==> config.mk <==
export PLATFORM = asap7
export DESIGN_NAME = maze_probe_gen
export DESIGN_NICKNAME = d
export VERILOG_FILES = /design/src/rtl/maze_geom_pkg.sv /design/src/rtl/maze_probe_gen.sv
export SDC_FILE = /design/constraint.sdc
export NUM_CORES = 1
export LEC_CHECK = 0
export ABC_AREA = 1
export BUFFER_PORTS_ARGS = -buffer_cell BUFx2_ASAP7_75t_R
export CAP_MARGIN = 10
export CORE_UTILIZATION = 54
export CORNER = BC
export DETAILED_ROUTE_END_ITERATION = 10
export PLACE_DENSITY = 0.83
export REMOVE_ABC_BUFFERS = 1
export SLEW_MARGIN = 20
export SYNTH_ARGS = -nofsm -noshare
export SYNTH_HDL_FRONTEND = slang
export SYNTH_SLANG_ARGS = --single-unit
==> constraint.sdc <==
# times in ps, capacitances in fF
create_clock -name vclk -period 600
set_input_delay 150 -clock vclk [all_inputs]
set_output_delay 150 -clock vclk [all_outputs]
set_load 5 [all_outputs]
==> src/rtl/maze_geom_pkg.sv <==
// Shared maze/sprite geometry, direction encoding and probe types.
// Also used by the movement and rendering blocks.
package maze_geom_pkg;

  localparam int unsigned SPRITE    = 30;
  localparam int unsigned STEP      = 2;
  localparam int unsigned MAZE_X0   = 150;
  localparam int unsigned MAZE_Y0   = 34;
  localparam int unsigned MAZE_W    = 480;
  localparam int unsigned MAZE_H    = 480;
  localparam int unsigned TUNNEL_Y0 = 250;
  localparam int unsigned TUNNEL_Y1 = 290;

  localparam int unsigned POS_W   = 10;
  localparam int unsigned ADDR_W  = 9;
  localparam int unsigned ARITH_W = 11;
  localparam int unsigned NPROBE  = 12;

  typedef enum logic [1:0] {
    DIR_R = 2'd0,
    DIR_L = 2'd1,
    DIR_U = 2'd2,
    DIR_D = 2'd3
  } dir_e;

  typedef logic [3:0] probe_idx_t;

  // Tag that follows a probe through the one-cycle ROM latency
  typedef struct packed {
    logic valid;
    dir_e dir;
    logic oob;
    logic tun;
  } probe_tag_t;

endpackage

==> src/rtl/maze_probe_gen.sv <==
// Combinational probe-point generator: (px, py, probe index) -> maze address,
// out-of-bounds flag, tunnel-band flag and direction.
module maze_probe_gen
  import maze_geom_pkg::*;
(
  input  logic [POS_W-1:0]  px,
  input  logic [POS_W-1:0]  py,
  input  probe_idx_t        idx,
  output logic [ADDR_W-1:0] row,
  output logic [ADDR_W-1:0] col,
  output logic              oob,
  output logic              tun,
  output dir_e              dir
);

  localparam logic signed [ARITH_W-1:0] X0_S  = ARITH_W'(MAZE_X0);
  localparam logic signed [ARITH_W-1:0] Y0_S  = ARITH_W'(MAZE_Y0);
  localparam logic signed [ARITH_W-1:0] W_S   = ARITH_W'(MAZE_W);
  localparam logic signed [ARITH_W-1:0] H_S   = ARITH_W'(MAZE_H);
  localparam logic signed [ARITH_W-1:0] TY0_S = ARITH_W'(TUNNEL_Y0);
  localparam logic signed [ARITH_W-1:0] TY1_S = ARITH_W'(TUNNEL_Y1);

  logic signed [ARITH_W-1:0] px_s, py_s, off, x, y, r, c;
  logic [1:0] sel;
  logic       row_oob, col_oob;

  always_comb begin
    px_s = $signed(ARITH_W'(px));
    py_s = $signed(ARITH_W'(py));
    dir  = DIR_R;
    sel  = 2'(idx);
    if (idx < 4'd3) begin
      dir = DIR_R;
      sel = 2'(idx);
    end else if (idx < 4'd6) begin
      dir = DIR_L;
      sel = 2'(idx - 4'd3);
    end else if (idx < 4'd9) begin
      dir = DIR_U;
      sel = 2'(idx - 4'd6);
    end else begin
      dir = DIR_D;
      sel = 2'(idx - 4'd9);
    end

    // Offsets along the leading edge: first, middle and last pixel
    case (sel)
      2'd0:    off = '0;
      2'd1:    off = ARITH_W'(SPRITE / 2 - 1);
      default: off = ARITH_W'(SPRITE - 1);
    endcase

    case (dir)
      DIR_R: begin
        x = px_s + ARITH_W'(SPRITE + STEP);
        y = py_s + off;
      end
      DIR_L: begin
        x = px_s - ARITH_W'(STEP - 1);
        y = py_s + off;
      end
      DIR_U: begin
        x = px_s + ARITH_W'(1) + off;
        y = py_s - ARITH_W'(STEP);
      end
      default: begin
        x = px_s + ARITH_W'(1) + off;
        y = py_s + ARITH_W'(SPRITE - 1 + STEP);
      end
    endcase

    r       = y - Y0_S;
    c       = x - X0_S;
    row_oob = (r < 0) || (r >= H_S);
    col_oob = (c < 0) || (c >= W_S);
    oob     = row_oob || col_oob;
    tun     = ((dir == DIR_L) || (dir == DIR_R)) && col_oob && !row_oob &&
              (y >= TY0_S) && (y <= TY1_S);
    row     = ADDR_W'(r);
    col     = ADDR_W'(c);
  end

endmodule

==> asap7_excerpts/config.mk <==
# From asap7/config.mk (excerpt)
# A value set with ?= is a default, which the design's own settings replace.
export DONT_USE_CELLS          = *x1p*_ASAP7* *xp*_ASAP7*
export DONT_USE_CELLS          += SDF* ICG*
export IO_PLACER_H             ?= M4
export IO_PLACER_V             ?= M5
export PLACE_DENSITY ?= 0.60
export MIN_ROUTING_LAYER       ?= M2
export MIN_CLK_ROUTING_LAYER   ?= M4
export MAX_ROUTING_LAYER       ?= M7
==> asap7_excerpts/tech.lef <==
# From asap7/lef/asap7_tech_1x_201209.lef (excerpt)
LAYER M1
  TYPE ROUTING ;
  DIRECTION VERTICAL ;
  PITCH 0.036 ;
  WIDTH 0.018 ;
END M1
LAYER M2
  TYPE ROUTING ;
  DIRECTION HORIZONTAL ;
  WIDTH 0.018 ;
  PITCH 0.045 0.036 ;
END M2
LAYER M3
  TYPE ROUTING ;
  DIRECTION VERTICAL ;
  PITCH 0.036 ;
  WIDTH 0.018 ;
END M3
LAYER M4
  TYPE ROUTING ;
  DIRECTION HORIZONTAL ;
  PITCH 0.048 ;
  WIDTH 0.024 ;
END M4
LAYER M5
  TYPE ROUTING ;
  DIRECTION VERTICAL ;
  PITCH 0.048 ;
  WIDTH 0.024 ;
END M5
LAYER M6
  TYPE ROUTING ;
  DIRECTION HORIZONTAL ;
  PITCH 0.064 ;
  WIDTH 0.032 ;
END M6
LAYER M7
  TYPE ROUTING ;
  DIRECTION VERTICAL ;
  PITCH 0.064 ;
  WIDTH 0.032 ;
  TYPE ROUTING ;
  DIRECTION VERTICAL ;
END M7
# From asap7/lef/asap7sc7p5t_28_R_1x_220121a.lef (excerpt)
SITE asap7sc7p5t
  CLASS CORE ;
  SIZE 0.054 BY 0.270 ;
END asap7sc7p5t
==> asap7_excerpts/setRC.tcl <==
# From asap7/setRC.tcl (excerpt)
# kohm/um and fF/um, for estimates until the routed wires are extracted.
set_layer_rc -layer M2 -resistance 4.62311E-02 -capacitance 1.84542E-01
set_layer_rc -layer M3 -resistance 3.63251E-02 -capacitance 1.53955E-01
set_layer_rc -layer M4 -resistance 2.03083E-02 -capacitance 1.89434E-01
set_layer_rc -layer M5 -resistance 1.93005E-02 -capacitance 1.71593E-01
set_layer_rc -layer M6 -resistance 1.18619E-02 -capacitance 1.76146E-01
set_layer_rc -layer M7 -resistance 1.25311E-02 -capacitance 1.47030E-01
set_wire_rc -signal -resistance 3.23151E-02 -capacitance 1.73323E-01
set_wire_rc -clock -resistance 5.13971E-02 -capacitance 1.44549E-01
==> asap7_excerpts/cells.lib <==
/* Excerpt of the cell library that the flow read, with its values unchanged. It holds, for a
   selection of cell families, the type with the most total area after synthesis (run 1). Some cells
   of the worst setup path after synthesis (run 1) are included. Delay tables are given for some
   arcs of that path, cut to the rows and columns near its slews and loads. Of an arc's conditions,
   only those that set its delay on the path are kept. Further tables are examples, with their first
   few index points only. Units and nominal conditions, the same in each file, are given once. Other
   cells, attributes and tables are omitted. */
/* asap7/lib/NLDM/asap7sc7p5t_AO_RVT_FF_nldm_211120.lib.gz */
library (asap7sc7p5t_AO_RVT_FF_nldm_211120) {
  delay_model : table_lookup;
  capacitive_load_unit (1,ff);
  leakage_power_unit : "1pW";
  time_unit : "1ps";
  voltage_unit : "1V";
  nom_temperature : 0;
  nom_voltage : 0.77;
  operating_conditions (PVT_0P77V_0C) {
    process : 1;
    temperature : 0;
    voltage : 0.77;
  }
  lu_table_template (delay_template_7x7_x1) {
    variable_1 : input_net_transition;
    variable_2 : total_output_net_capacitance;
  }
  power_lut_template (power_template_7x7_x1) {
    variable_1 : input_transition_time;
    variable_2 : total_output_net_capacitance;
  }
  cell (AO21x1_ASAP7_75t_R) {
    area : 0.08748;
    pin (Y) {
      direction : output;
      function : "(A1 * A2) + (B)";
      max_capacitance : 46.08;
      timing () {
        related_pin : "B";
        timing_sense : positive_unate;
        timing_type : combinational;
        when : "(!A1 * A2)";
        cell_rise (delay_template_7x7_x1) {
          index_1 ("5, 10");
          index_2 ("0.72, 1.44, 2.88");
          values ( \
            "10.343, 12.4777, 16.3956", \
            "11.8318, 13.9384, 17.8686" \
          );
        }
      }
    }
    pin (A1) {
      direction : input;
      capacitance : 0.620008;
    }
    pin (A2) {
      direction : input;
      capacitance : 0.634173;
    }
    pin (B) {
      direction : input;
      capacitance : 0.634463;
    }
  }
  cell (AOI21x1_ASAP7_75t_R) {
    area : 0.11664;
    leakage_power () {
      value : 80.7926;
    }
    pin (Y) {
      direction : output;
      function : "(!A1 * !B) + (!A2 * !B)";
      max_capacitance : 23.04;
      internal_power () {
        related_pin : "B";
        when : "(!A1 * !A2)";
        rise_power (power_template_7x7_x1) {
          index_1 ("5, 10, 20");
          index_2 ("0.36, 0.72, 1.44");
          values ( \
            "0.3248, 0.329582, 0.334552", \
            "0.319334, 0.321987, 0.326667", \
            "0.323579, 0.324528, 0.326231" \
          );
        }
      }
    }
    pin (A1) {
      direction : input;
      capacitance : 1.23979;
    }
    pin (A2) {
      direction : input;
      capacitance : 1.08977;
    }
    pin (B) {
      direction : input;
      capacitance : 1.24162;
    }
  }
}
/* asap7/lib/NLDM/asap7sc7p5t_INVBUF_RVT_FF_nldm_220122.lib.gz */
library (asap7sc7p5t_INVBUF_RVT_FF_nldm_211120) {
  lu_table_template (delay_template_7x7_x1) {
    variable_1 : input_net_transition;
    variable_2 : total_output_net_capacitance;
  }
  cell (BUFx6f_ASAP7_75t_R) {
    area : 0.1458;
    pin (Y) {
      direction : output;
      function : "A";
      max_capacitance : 184.32;
      timing () {
        related_pin : "A";
        timing_sense : positive_unate;
        timing_type : combinational;
        cell_rise (delay_template_7x7_x1) {
          index_1 ("5, 10");
          index_2 ("5.76, 11.52");
          values ( \
            "12.8783, 15.8158", \
            "14.4453, 17.3573" \
          );
        }
      }
    }
    pin (A) {
      direction : input;
      capacitance : 1.33316;
    }
  }
  cell (INVx1_ASAP7_75t_R) {
    area : 0.04374;
    pin (Y) {
      direction : output;
      function : "!A";
      max_capacitance : 46.08;
      timing () {
        related_pin : "A";
        timing_sense : negative_unate;
        timing_type : combinational;
        cell_fall (delay_template_7x7_x1) {
          index_1 ("20, 40, 80");
          index_2 ("0.72, 1.44, 2.88");
          values ( \
            "7.4414, 10.1602, 14.3589", \
            "9.35102, 13.0167, 18.6943", \
            "11.6061, 16.525, 24.021" \
          );
        }
      }
    }
    pin (A) {
      direction : input;
      capacitance : 0.683716;
    }
  }
}
/* asap7/lib/NLDM/asap7sc7p5t_OA_RVT_FF_nldm_211120.lib.gz */
library (asap7sc7p5t_OA_RVT_FF_nldm_211120) {
  lu_table_template (delay_template_7x7_x1) {
    variable_1 : input_net_transition;
    variable_2 : total_output_net_capacitance;
  }
  cell (OAI21x1_ASAP7_75t_R) {
    area : 0.11664;
    leakage_power () {
      value : 91.5746;
    }
    pin (Y) {
      direction : output;
      function : "(!A1 * !A2) + (!B)";
      max_capacitance : 46.08;
      timing () {
        related_pin : "B";
        timing_sense : negative_unate;
        timing_type : combinational;
        when : "(!A1 * A2)";
        cell_fall (delay_template_7x7_x1) {
          index_1 ("10, 20, 40, 80");
          index_2 ("0.72, 1.44");
          values ( \
            "7.78411, 9.36725", \
            "9.66994, 11.7389", \
            "12.1052, 14.8063", \
            "15.1958, 18.5703" \
          );
        }
      }
    }
    pin (A1) {
      direction : input;
      capacitance : 1.23921;
    }
    pin (A2) {
      direction : input;
      capacitance : 1.07892;
    }
    pin (B) {
      direction : input;
      capacitance : 1.37889;
    }
  }
}
/* asap7/lib/NLDM/asap7sc7p5t_SIMPLE_RVT_FF_nldm_211120.lib.gz */
library (asap7sc7p5t_SIMPLE_RVT_FF_nldm_250407) {
  lu_table_template (delay_template_7x7) {
    variable_1 : input_net_transition;
    variable_2 : total_output_net_capacitance;
  }
  cell (FAx1_ASAP7_75t_R) {
    area : 0.20412;
    pin (CON) {
      direction : output;
      function : "(!A * !B) + (!A * !CI) + (!B * !CI)";
      max_capacitance : 46.08;
    }
    pin (SN) {
      direction : output;
      function : "(A * B * !CI) + (A * !B * CI) + (!A * B * CI) + (!A * !B * !CI)";
      max_capacitance : 46.08;
      timing () {
        related_pin : "CON";
        timing_sense : negative_unate;
        timing_type : combinational_rise;
        when : "(!A * !B * CI)";
        cell_rise (delay_template_7x7) {
          index_1 ("20, 40, 80");
          index_2 ("0.72, 1.44, 2.88");
          values ( \
            "12.8218, 16.15, 21.8342", \
            "16.6515, 21.0538, 28.2091", \
            "21.8325, 27.6352, 37.2531" \
          );
        }
      }
    }
    pin (A) {
      direction : input;
      capacitance : 2.04328;
    }
    pin (B) {
      direction : input;
      capacitance : 2.24198;
    }
    pin (CI) {
      direction : input;
      capacitance : 1.65129;
    }
  }
  cell (NAND2x1_ASAP7_75t_R) {
    area : 0.08748;
    cell_leakage_power : 73.0228;
    leakage_power () {
      value : 73.0228;
    }
    pin (Y) {
      direction : output;
      function : "(!A) + (!B)";
      max_capacitance : 46.08;
    }
    pin (A) {
      direction : input;
      capacitance : 1.07898;
    }
    pin (B) {
      direction : input;
      capacitance : 1.08055;
    }
  }
  cell (NAND2x2_ASAP7_75t_R) {
    area : 0.1458;
    pin (Y) {
      direction : output;
      function : "(!A) + (!B)";
      max_capacitance : 92.16;
      timing () {
        related_pin : "B";
        timing_sense : negative_unate;
        timing_type : combinational;
        cell_fall (delay_template_7x7) {
          index_1 ("10, 20");
          index_2 ("1.44, 2.88");
          values ( \
            "6.33679, 8.18775", \
            "7.66387, 10.1078" \
          );
        }
      }
    }
    pin (A) {
      direction : input;
      capacitance : 2.09909;
    }
    pin (B) {
      direction : input;
      capacitance : 2.22176;
    }
  }
  cell (NOR2x1_ASAP7_75t_R) {
    area : 0.08748;
    cell_leakage_power : 45.8729;
    leakage_power () {
      value : 45.8729;
    }
    pin (Y) {
      direction : output;
      function : "(!A * !B)";
      max_capacitance : 46.08;
    }
    pin (A) {
      direction : input;
      capacitance : 1.08944;
    }
    pin (B) {
      direction : input;
      capacitance : 1.10419;
    }
  }
  cell (XOR2x2_ASAP7_75t_R) {
    area : 0.16038;
    cell_leakage_power : 157.72;
    leakage_power () {
      value : 157.72;
    }
    pin (Y) {
      direction : output;
      function : "(A * !B) + (!A * B)";
      max_capacitance : 92.16;
    }
    pin (A) {
      direction : input;
      capacitance : 0.995826;
    }
    pin (B) {
      direction : input;
      capacitance : 1.08174;
    }
  }
}
* After elaboration in Yosys (flattened, before gate mapping) *
Cells that the tools add are included.

word-level totals
  register bits = 0
  latch bits = 0
  bits in writable memories = 0
  ROM bits = 0
  input bits = 24
  memories kept = 0

cells by class
  add/subtract/negate cells = 12
  multiply operators = 0
  divide/modulo/power cells = 0
  $lt $le $gt $ge = 9
  equal/unequal tests = 3
  shifts and indexed selects = 0
  muxes and demuxes = 9
  bitwise gates (word level) = 0
  reductions and logical operators = 12

operators with widths
  kind                                                               number
  case mux 11 bit (2 select lines)                                   2
  adder 11 bit                                                       2
  >= comparator 11 x 10 -> 1 bit (second input constant)             2
  less-than comparator 11 x 1 -> 1 bit (second input constant)       2
  adder 10 x 1 -> 11 bit (second input constant)                     1
  adder 10 x 5 -> 11 bit (second input constant)                     1
  adder 10 x 6 -> 11 bit (second input constant)                     1
  >= comparator 11 x 9 -> 1 bit (second input constant)              1
  less-or-equal comparator 11 x 10 -> 1 bit (second input constant)  1
  subtractor 10 x 1 -> 11 bit (second input constant)                1
  subtractor 10 x 2 -> 11 bit (second input constant)                1
  subtractor 11 x 7 -> 11 bit (second input constant)                1
  subtractor 11 x 9 -> 11 bit (second input constant)                1
  2-to-1 mux 2 bit                                                   5
  case mux 5 bit (2 select lines)                                    1
  == test 2 x 1 -> 1 bit (second input constant)                     2
  logical AND 1 bit                                                  4
  zero test 2 bit                                                    2
  logical OR 1 bit                                                   4
  less-than comparator 4 x 2 -> 1 bit (second input constant)        1
  less-than comparator 4 x 3 -> 1 bit (second input constant)        1
  less-than comparator 4 bit (second input constant)                 1
  subtractor 2 bit (second input constant)                           2
  == test 2 bit (second input constant)                              1
  4 further kinds                                                    4

* Depth between registers and ports, before layout *
Gate-level depths: netlist (run 1).

  depth in word-level cells = 15
  gate-level depth with buffers = 23
  depth with buffers taken out = 21

* Worst setup path before layout (run 1) *
No wires, ideal clock.

  path type = input to output
  start = input idx[1]
  end = output oob
  arrival time = 504.1 ps
  data required time = 450.0 ps
  setup slack = -54.1 ps
  stages = 20
  path buffers = 2
  cells stage by stage = BUFx6f > NOR2x1 > AOI21x1 > INVx3 > AOI21x1 > INVx1 > AOI21x1 > FAx1 > AND2x2 > AO21x1 > BUFx2 > INVx1 > NAND2x1 > OAI21x1 > NAND2x1 > XOR2x2 > OAI21x1 > NOR2x1 > NAND2x2 > NAND3x1

between the ends
  longest elaborated chain between the ends = 12
  elaborated cells between the ends (all ways) = 32
  classes of those cells = 7 x add/sub; 7 x order compare; 3 x eq/ne; 9 x mux; 6 x reduce/logical

ends and longest elaborated chain
  element                                                                                        RTL line                                    text
  start, declared                                                                                maze_probe_gen.sv:8                         input probe_idx_t idx,
  less-than comparator 4 bit (tied with other cells)                                             maze_probe_gen.sv:38                        end else if (idx < 4'd9) begin
  2-to-1 mux 2 bit                                                                               maze_probe_gen.sv:38
  2-to-1 mux 2 bit                                                                               maze_probe_gen.sv:35                        end else if (idx < 4'd6) begin
  2-to-1 mux 2 bit                                                                               maze_probe_gen.sv:32                        if (idx < 4'd3) begin
  == test 2 x 1 -> 1 bit / zero test 2 bit (equally long branches)                               maze_probe_gen.sv:47                        case (sel)
  case mux 5 bit (2 select lines)                                                                maze_probe_gen.sv:47
  adder 11 bit                                                                                   maze_probe_gen.sv:63, maze_probe_gen.sv:67
  case mux 11 bit (2 select lines) *                                                             maze_probe_gen.sv:53                        case (dir)
  subtractor 11 x 9 -> 11 bit *                                                                  maze_probe_gen.sv:73                        c = x - X0_S;
  via col[1]                                                                                     maze_probe_gen.sv:10                        output logic [ADDR_W-1:0] col,
  less-than comparator 11 x 1 -> 1 bit / >= comparator 11 x 10 -> 1 bit (equally long branches)  maze_probe_gen.sv:75                        col_oob = (c < 0) || (c >= W_S);
  logical OR 1 bit *                                                                             maze_probe_gen.sv:75
  logical OR 1 bit *                                                                             maze_probe_gen.sv:76                        oob = row_oob || col_oob;
  end, declared                                                                                  maze_probe_gen.sv:11                        output logic oob,

Mark *: on every way through the listed nets, which the timed path passes. The rest lies on a longest branch.

* Worst setup path in the final report (run 1) *
  start = input idx[3]
  end = output tun

between the ends
  longest elaborated chain between the ends = 15
  elaborated cells between the ends (all ways) = 36
  classes of those cells = 4 x add/sub; 9 x order compare; 3 x eq/ne; 9 x mux; 11 x reduce/logical

ends and longest elaborated chain
  element                                                                            RTL line                                    text
  less-than comparator 4 bit                                                         maze_probe_gen.sv:38
  2-to-1 mux 2 bit                                                                   maze_probe_gen.sv:38
  2-to-1 mux 2 bit                                                                   maze_probe_gen.sv:35
  2-to-1 mux 2 bit                                                                   maze_probe_gen.sv:32
  == test 2 x 1 -> 1 bit / zero test 2 bit (equally long branches)                   maze_probe_gen.sv:47
  case mux 5 bit (2 select lines)                                                    maze_probe_gen.sv:47
  adder 11 bit (on tied branches)                                                    -
  case mux 11 bit (2 select lines)                                                   maze_probe_gen.sv:53
  subtractor 11 x 9 -> 11 bit / subtractor 11 x 7 -> 11 bit (equally long branches)  maze_probe_gen.sv:73, maze_probe_gen.sv:72
  less-than comparator 11 x 1 -> 1 bit (tied with other cells)                       maze_probe_gen.sv:75
  logical OR 1 bit (on tied branches)                                                maze_probe_gen.sv:75, maze_probe_gen.sv:74
  logical AND 1 bit / zero test 1 bit (equally long branches)                        maze_probe_gen.sv:77                        tun = ((dir == DIR_L) || (dir == DIR_R)) && col_oob && !row_oob &&
  logical AND 1 bit (2 in series)                                                    maze_probe_gen.sv:77
  logical AND 1 bit *                                                                maze_probe_gen.sv:78                        (y >= TY0_S) && (y <= TY1_S);
  end, declared                                                                      maze_probe_gen.sv:12                        output logic tun,

Every way passes the cells marked *; elsewhere a longest branch is shown, timed or not.

* Cells and area after synthesis (run 1), for the excerpt's cell types *
cells by type
  cell                           number  area (um^2)
  AOI21x1                        31      3.616
  NAND2x1                        40      3.499
  NOR2x1                         39      3.412
  OAI21x1                        29      3.383
  XOR2x2                         21      3.368
  AO21x1                         30      2.624
  INVx1                          51      2.231
  NAND2x2                        6       0.875
  FAx1                           2       0.408
  BUFx6f                         2       0.292
  types not in the excerpt (21)  97      10.396
  total                          348     34.103

* Worst setup path after synthesis (run 1), arc by arc *
No wires, ideal clock.

launch
  path type = input to output
  input arrival = 150.0 ps

arc by arc
  cell     arc        edges         input transition (ps)  fanout  output load (fF)  cell delay (ps)  arrival at the output (ps)
  BUFx6f   A to Y     rise to rise  0.0                    7       8.78              12.9             162.9
  NOR2x1   A to Y     rise to fall  12.1                   1       1.09              9.9              172.8
  AOI21x1  A2 to Y    fall to rise  11.0                   10      9.30              30.9             203.7
  INVx3    A to Y     rise to fall  58.3                   9       8.01              19.8             223.5
  AOI21x1  A1 to Y    fall to rise  25.3                   3       2.98              17.3             240.9
  INVx1    A to Y     rise to fall  23.9                   1       1.09              9.3              250.1
  AOI21x1  A2 to Y    fall to rise  11.1                   3       5.09              20.2             270.4
  FAx1     B to CON   rise to fall  36.9                   2       2.06              26.7             297.1
  FAx1     CON to SN  fall to rise  33.8                   1       0.58              14.7             311.8
  AND2x2   B to Y     rise to rise  24.5                   1       0.63              18.0             329.8
  AO21x1   B to Y     rise to rise  6.5                    1       0.58              10.4             340.2
  BUFx2    A to Y     rise to rise  7.5                    3       7.03              21.7             361.9
  INVx1    A to Y     rise to fall  23.7                   2       2.12              12.8             374.7
  NAND2x1  A to Y     fall to rise  15.8                   1       1.38              13.1             387.8
  OAI21x1  B to Y     rise to fall  15.2                   1       1.08              9.7              397.5
  NAND2x1  B to Y     fall to rise  11.6                   2       3.14              15.1             412.6
  XOR2x2   A to Y     rise to rise  24.7                   2       6.38              36.4             449.0
  OAI21x1  B to Y     rise to fall  23.3                   1       1.09              11.2             460.2
  NOR2x1   A to Y     fall to rise  13.4                   1       2.22              12.8             473.1
  NAND2x2  B to Y     rise to fall  17.7                   2       2.51              9.1              482.1
  NAND3x1  A to Y     fall to rise  13.8                   1       5.00              22.0             504.1

end of the path
  arrival time = 504.1 ps
  data required time = 450.0 ps
  setup slack = -54.1 ps

==> results by group, run 1 <==
Run status
  – Status: complete, but fails checks
  – Failing checks: setup timing

Synthesis
  – Synth cell types: 31
  – Synthesized area: 34.10 um^2
  – Yosys warning count: 1
  – Post-Synthesis Cells: 348
  – Register area share after synthesis: 0%
  – Post-synthesis area per instance: 0.09800 um^2

Finish
  – Layout cell share with drive strength beyond 1: 48.21%
  – Inserted Diodes: 0
  – Seq_cells: 0
  – Commonest non-fill, non-tap cell in the layout: BUFx3
  – Nets: 503
  – Sequential cell area: 0 um^2
  – Clkbuf count: 0
  – Final Non-Filler Cells: 533
  – Area growth from synthesis to layout: 42.32%
  – Most frequent cells in the layout: BUFx3, INVx1, NAND2x1

Setup path
  – Worst setup SP type: primary input
  – Critical path required time: 450 ps
  – Buf/Inv on CP: 5
  – Data arrival, critical path: 472 ps
  – Slowest stage delay, CP: 39 ps
  – Slowest-stage cell, CP: FAx1
  – Worst Setup End Kind: output pin
  – Critical-path cell list: BUFx12f, NOR2x2, NAND2x2, BUFx6f, NAND2x2, AOI21x1, INVx1, AOI21x1, FAx1, AND2x2, AO21x2, BUFx6f, NOR3x2, AOI21x1, NOR2x1, NOR2x1, NOR2x1, OAI21x1, NOR2x1, NAND2x2, AOI21x1, BUFx3
  – Critical-path maximum fanout: 5
  – Delay-heaviest family, CP: simple AND/OR/NAND/NOR gates
  – Critical path class: in -> out

Floorplan
  – Rows: 29
  – Die height: 9.946 um
  – Die W: 9.946 um
  – Initial Utilization: 55.24%
  – # IOs: 46
  – Die Area: 98.92 um^2
  – Core area: 61.73 um^2

STA
  – Slew Viols, Final: 0
  – Max Clock Freq: 1608 MHz
  – Final setup vio count: 7
  – PnR worst setup slack: -21.98 ps
  – Post-layout min period: 622.0 ps
  – Unrepaired setup endpoints after global routing: yes
  – Slew @ Worst Pin: 50.43 ps
  – Period utilization: 103.7%
  – Final hold vios: 0
  – Slew headroom: 84.24%
  – Fin Setup TNS: -75.96 ps

Drt
  – Drt first pass iters: 4
  – Detail Route Antenna Nets: 0
  – Wirelength per Cell: 1.754 um
  – Drt initial violations: 30
  – Vias/cell: 6.418
  – Drt drc: 0
  – Via count: 3421
  – Routed WL: 935 um

Global routing
  – Global route total overflow: 0
  – Vias in the first global route: 3227
  – M3 GRT Util: 24.06%
  – Largest net degree at the start of global routing: 13
  – Gr usage total: 10.24%
  – First-pass GRT wire length: 1369 um
  – GRT busiest layer: M3
  – GR M2 Demand/Resource: 21.69%
  – M4 Track Usage GR: 1.365%

Power and ir drop
  – Switch Pwr: 127.9 uW
  – Leakage: 0.03350 uW
  – Sw Share: 52.08%
  – Worst vdd ir: 0.001053 V
  – Power share of the combinational group: 100.0%
  – Power density cells: 5060 mW/mm^2
  – Internal Power: 117.7 uW
  – Clock power frac: 0%
  – Register share of total power: 0%

Run
  – Max-capacitance violation count: 0

CTS
  – Hold Buf Count CTS: 0

Min path
  – Hold Crit Class: in -> out

Place
  – # port buffers: 46
  – Routability congestion estimate: 0.5898
  – Placed cells: 511
  – HPWL after DPL: 670.5 um
## worst paths after layout
| check | startpoint | end | slack [ps] | cells past startpoint |
|---|---|---|---|---|
| worst max-delay path | idx[3] | tun | -22 | 22 |
| worst min-delay path | px[0] | col[0] | 364 | 4 |
## layer usage
metal	wire length [um]	up-vias
M3	506	240
M1	-	1368
M6	0	0
M4	86	34
M7	0	-
M2	308	1779
M5	33	0
## cell usage after synthesis
master     n  share of area [%]
AND2x2    24                6.2
AND3x1    12                3.1
AND4x1     1               0.30
AND5x1     2               0.68
AO21x1    30                7.7
AO32x1     2               0.68
AOI211x1   4                2.1
AOI21x1   31                 11
BUFx2      5                1.1
BUFx3      1               0.26
BUFx4f     1               0.34
BUFx6f     2               0.86
FAx1       2                1.2
INVx1     51                6.5
INVx2      6                1.0
INVx3      2               0.43
NAND2x1   40                 10
NAND2x2    6                2.6
NAND3x1    8                3.8
NOR2x1    39                 10
NOR2x2     4                1.7
NOR3x1     2               0.94
OA211x2    1               0.34
OA21x2    10                3.0
OA22x2     1               0.43
OAI21x1   29                9.9
OR2x2      5                1.3
XNOR2x1    1               0.51
XNOR2x2    3                1.4
XOR2x1     2                1.0
XOR2x2    21                9.9
## stage by stage
| stage | total power, uW | hold WS, ps | cell area (um^2) | setup WS (ps) | utilization, % |
|---|---|---|---|---|---|
| global placement | 214.0 | 362.1 | 44.47 | -31.12 | 72.04 |
| finish | 245.6 | 364.1 | 48.54 | -21.98 | 78.63 |
| global route | 253.4 | 365.7 | 48.54 | -32.97 | 78.63 |
| detailed placement | 216.7 | 364.0 | 44.47 | -42.60 | 72.04 |
| CTS | 227.9 | 364.0 | 46.69 | -19.95 | 75.63 |
| floorplan | 151.8 | 333.6 | 33.24 | -107.3 | - |
## power groups by stage
stage	logic [uW]	registers (uW)	clock network, uW
final	246	0	0
after global routing	253	0	0
after CTS	228	0	0
after detailed placement	217	0	0
after global placement	214	0	0
after floorplan	152	0	0
## cell type report
class / count / area [um^2]
Fill cell: 286 / 13.19
Inverter: 59 / 2.785
Multi-Input combinational cell: 280 / 31.01
Tap cell: 58 / 1.691
Timing Repair Buffer: 136 / 13.05
## cells by family after synthesis
kind of cell / count (synthesis) / synth area share [%]
simple gates: 143 / 40.74
fa+ha+maj: 2 / 1.197
buf+inv: 68 / 10.52
compound gates: 108 / 34.72
xor+xnor: 27 / 12.83
## repair_timing
action / in CTS / in global routing
setup buffers: 11 / 12
resized for setup: 31 / 24
hold endpoints to repair: 0 / 0
pin swaps: 22 / 28
setup endpoints to repair: 11 / 11
No activity file was read; power rests on OpenSTA's default activity.
==> inputs of run 2 (changes only) <==
- PLACE_DENSITY: 0.83 -> not set
- PLACE_DENSITY_LB_ADDON: not set -> 0.12
==> run 2 against run 1 <==
- the flow still finishes with violations (setup timing)
- sequential cell count is the same
- critical path type unchanged
- largest power group unchanged
- wire length decreased by 20%
- critical path depth down 2
==> results by group, run 2 (synthesis gave the netlist of run 1 again) <==
Place
  – # port buffers: 46
  – HPWL after DPL: 622.4 um
  – Routability congestion estimate: 0.5641
  – Pre-CTS setup slack: -36.36 ps

STA
  – Final hold vios: 0
  – Slew Viols, Final: 0
  – Period utilization: 101.9%
  – Final setup vio count: 4
  – PnR worst setup slack: -11.33 ps
  – Unrepaired setup endpoints after global routing: yes
  – Slew @ Worst Pin: 50.58 ps
  – Hold Worst Slack: 363.9 ps
  – Slew headroom: 84.19%
  – Post-layout min period: 611.3 ps
  – Max Clock Freq: 1636 MHz

Finish
  – Layout cell share with drive strength beyond 1: 47.99%
  – Nets: 501
  – Commonest non-fill, non-tap cell in the layout: BUFx3
  – Fillers: 346
  – Area growth from synthesis to layout: 40.61%
  – Most frequent cells in the layout: BUFx3, INVx1, NOR2x1, NAND2x1, BUFx2
  – Clkbuf count: 0
  – Inserted Diodes: 0
  – Sequential cell area: 0 um^2
  – Seq_cells: 0

Setup path
  – Buf/Inv on CP: 4
  – Critical path depth: 20
  – Worst path most repeated cell: NOR2x2
  – Worst Setup End Kind: output pin
  – Delay-heaviest family, CP: simple AND/OR/NAND/NOR gates
  – Data arrival, critical path: 461 ps
  – Slowest-stage cell, CP: FAx1
  – Critical-path maximum fanout: 4
  – Worst setup SP type: primary input
  – Slowest stage delay, CP: 45 ps
  – Critical path required time: 450 ps
  – Critical-path cell list: BUFx12f, NOR2x2, NAND2x2, BUFx6f, OAI21x1, OAI21x1, NOR2x1, FAx1, OA21x2, AO21x1, INVx1, NOR2x1, NAND2x2, NOR2x2, NOR2x2, NOR2x2, NAND3x1, NAND2x1, NAND3x1, BUFx3
  – Critical path class: in -> out

Min path
  – Hold Crit Class: in -> out
  – Worst Hold Launch: px[0]
  – Min-Delay Path Depth: 4
  – Hold endpoint: col[0]

Drt
  – Drt first pass iters: 2
  – Via count: 3241
  – Drt drc: 0
  – Detail Route Antenna Nets: 0
  – Vias/cell: 6.104
  – Wirelength per Cell: 1.403 um
  – Routed WL: 745 um
  – Drt initial violations: 32

Power and ir drop
  – Leakage: 0.03296 uW
  – Power density cells: 4923 mW/mm^2
  – Worst vdd ir: 0.0008730 V

Floorplan
  – # IOs: 46
  – Die W: 9.946 um
  – Initial Utilization: 55.24%
  – Rows: 29
  – Die Area: 98.92 um^2
  – Die height: 9.946 um
  – Core area: 61.73 um^2

Run status
  – Failing checks: setup timing
  – Status: complete, but fails checks

Global routing
  – Gr usage total: 9.367%
  – First-pass GRT wire length: 1270 um
  – Vias in the first global route: 3088
  – Largest net degree at the start of global routing: 13
  – Global route total overflow: 0

CTS
  – Hold Buf Count CTS: 0

Run
  – Max-capacitance violation count: 0
## run 2: cell count changes in the layout (fill, tap and decap cells not counted), moves of 2 or more
cell / before / now
BUFx6f: 14 / 10
BUFx2: 31 / 34
BUFx4f: 3 / 1
NAND2x1: 39 / 37
NAND2x2: 7 / 9
NOR2x1: 35 / 37
NOR2x2: 8 / 6
## run 2: worst min-delay path, cell delays in order
cell	delay, ps
BUFx2	12
INVx1	13
XOR2x2	19
BUFx2	19
## run 2: worst max-delay path by stage
stage,to,start
final,oob,idx[3]
after global routing,tun,idx[3]
after CTS,oob,idx[0]
after detailed placement,oob,idx[3]
after global placement,oob,idx[3]
after floorplan,oob,idx[1]
## run 2: metal layers
layer / vias to the layer above / share of wire [%] / routed length [um] / global-route usage, %
M1: 1364 / - / - / -
M2: 1683 / 38 / 285 / 21.62
M3: 169 / 50 / 376 / 20.60
M4: 25 / 8.6 / 64 / 1.241
M5: 0 / 2.6 / 19 / 1.122
M6: 0 / 0 / 0 / 0
M7: - / 0 / 0 / 0
## run 2: final cells by class
| cell class | count | area (um^2) | share of cell area (%) |
|---|---|---|---|
| tap | 58 | 1.691 | 3.527 |
| timing repair buffer | 134 | 12.54 | 26.15 |
| multi-input combinational | 280 | 30.95 | 64.55 |
| inverter | 59 | 2.770 | 5.777 |
## run 2: metrics by stage
step | power, uW | util (%) | TNS, ps | cell area [um^2] | cells
floorplan | 151.8 | - | -894.9 | 33.24 | 339
global placement | 214.1 | 71.80 | -168.4 | 44.32 | 510
detailed placement | 215.2 | 71.80 | -211.1 | 44.32 | 510
CTS | 229.3 | 75.98 | -27.18 | 46.90 | 524
global route | 244.9 | 77.68 | -116.9 | 47.95 | 531
finish | 236.1 | 77.68 | -34.31 | 47.95 | 531
## run 2: where the power goes
| group | internal, uW | switching, uW |
|---|---|---|
| combinational | 114 | 122 |
| clock | 0 | 0 |
| sequential | 0 | 0 |
| total | 114 | 122 |
## run 2: timing repair
action	in CTS	in global routing
cloned	0	0
resized for setup	32	12
setup endpoints to repair	9	9
pin swaps	44	28
setup buffers	14	8
hold endpoints to repair	0	0
==> inputs of run 3 (changes only) <==
- ABC_CLOCK_PERIOD_IN_PS: not set -> 600
- RECOVER_POWER: not set -> 25
==> run 3 against run 2 <==
- the flow still finishes with violations (setup timing)
- combinational power about the same
- non-clock buffer count unchanged
- core utilization about the same
- first-iteration DRC count unchanged
- worst hold slack about the same
- critical endpoint unchanged
- largest power group unchanged
==> results by group, run 3 (synthesis gave the netlist of run 1 again) <==
Run status
  – Status: complete, but fails checks
  – Failing checks: setup timing

Floorplan
  – Die Area: 98.92 um^2
  – Rows: 29
  – Die height: 9.946 um
  – Core area: 61.73 um^2
  – Die W: 9.946 um
  – # IOs: 46
  – Initial Utilization: 55.24%

Finish
  – Layout cell share with drive strength beyond 1: 47.99%
  – Clkbuf count: 0
  – Final Instance Area: 47.92 um^2
  – Final Non-Filler Cells: 531
  – Area growth from synthesis to layout: 40.53%
  – Commonest non-fill, non-tap cell in the layout: BUFx3
  – Seq_cells: 0
  – Inserted Diodes: 0
  – Most frequent cells in the layout: BUFx3, INVx1, NOR2x1, NAND2x1, BUFx2
  – Multi-input combinational cell area: 30.95 um^2
  – Nets: 501
  – Sequential cell area: 0 um^2
  – Fillers: 348

Place
  – HPWL after DPL: 622.4 um
  – # port buffers: 46
  – Placed cells: 510
  – Routability congestion estimate: 0.5641
  – Area after DPL: 44.32 um^2

Setup path
  – Slowest-stage cell, CP: XNOR2x2
  – Delay-heaviest family, CP: compound AO/OA/AOI/OAI gates
  – Critical-path cell list: BUFx12f, BUFx2, XOR2x1, OAI21x1, OAI21x1, BUFx3, OAI21x1, AOI21x1, INVx1, OAI21x1, AOI21x1, AOI21x1, XOR2x2, NAND2x2, OAI21x1, NAND2x1, XNOR2x2, NAND3x1, BUFx3
  – Critical Path Source: idx[1]
  – Worst path most repeated cell: OAI21x1
  – Critical-path maximum fanout: 5
  – Critical path required time: 450 ps
  – Slowest stage delay, CP: 29 ps
  – Critical path class: in -> out
  – CP endpoint: oob
  – Critical path depth: 19
  – Data arrival, critical path: 463 ps
  – Buf/Inv on CP: 5
  – Worst setup SP type: primary input
  – Worst Setup End Kind: output pin

Drt
  – Drt first pass iters: 2
  – Vias/cell: 6.105
  – Wirelength per Cell: 1.403 um
  – Via count: 3242
  – Drt initial violations: 32
  – Wl on M2: 285 um
  – Drt drc: 0
  – M3 WL: 375 um
  – Detail Route Antenna Nets: 0
  – Routed WL: 745 um
  – DR WL M4: 64 um

Global routing
  – Largest net degree at the start of global routing: 13
  – Vias in the first global route: 3088
  – Global route total overflow: 0
  – First-pass GRT wire length: 1270 um
  – Gr usage total: 9.367%

Power and ir drop
  – Power density cells: 4923 mW/mm^2
  – Leakage: 0.03291 uW
  – Worst vdd ir: 0.0008730 V

STA
  – Final setup vio count: 5
  – Period utilization: 102.2%
  – Fin Setup TNS: -42.86 ps
  – Slew @ Worst Pin: 50.58 ps
  – Final hold vios: 0
  – Slew Viols, Final: 0
  – PnR worst setup slack: -13.49 ps
  – Post-layout min period: 613.5 ps
  – Unrepaired setup endpoints after global routing: yes
  – Max Clock Freq: 1630 MHz
  – Slew headroom: 84.19%
  – Hold Worst Slack: 363.9 ps

Run
  – Max-capacitance violation count: 0

Min path
  – Hold Crit Class: in -> out
  – Worst Hold Launch: px[0]
-- run 3: power by group --
part | switching, uW | leakage, uW | internal (uW)
combinational | 122 | 0.0329 | 114
sequential | 0 | 0 | 0
clock | 0 | 0 | 0
-- run 3: worst min path at each step --
stage	endpoint	slack [ps]	cells after the start
global route	col[0]	366	4
finish	col[0]	364	4
global placement	col[0]	362	4
CTS	col[0]	362	4
floorplan	col[0]	334	2
detailed placement	col[0]	362	4
-- run 3: worst min-delay path: stages --
cell    delay [ps]
BUFx2           12
INVx1           13
XOR2x2          19
BUFx2           19
-- run 3: final cells by class --
class                           instances  area share, %
Inverter                               59          5.780
Multi-Input combinational cell        280          64.59
Tap cell                               58          3.529
Timing Repair Buffer                  134          26.10
-- run 3: layer usage --
| layer | vias to the layer above | part of all wire [%] | GRT usage [%] |
|---|---|---|---|
| M5 | 0 | 2.6 | 1.122 |
| M7 | - | 0 | 0 |
| M1 | 1364 | - | - |
| M2 | 1684 | 38 | 21.62 |
| M4 | 25 | 8.6 | 1.241 |
| M3 | 169 | 50 | 20.60 |
| M6 | 0 | 0 | 0 |
-- run 3: metrics by stage --
| step | utilization [%] | setup slack, ps | total power [uW] |
|---|---|---|---|
| after floorplan | - | -107.3 | 151.8 |
| after global placement | 71.80 | -30.69 | 214.1 |
| after detailed placement | 71.80 | -36.36 | 215.2 |
| after CTS | 75.98 | -12.88 | 229.3 |
| after global routing | 77.63 | -25.53 | 244.8 |
| final | 77.63 | -13.49 | 235.9 |
-- run 3: timing repair --
item,4_1_cts,5_1_grt
gates resized for setup,32,12
setup endpoints to repair,9,9
hold buffers,0,0
pin swaps,44,28
setup buffers,14,8
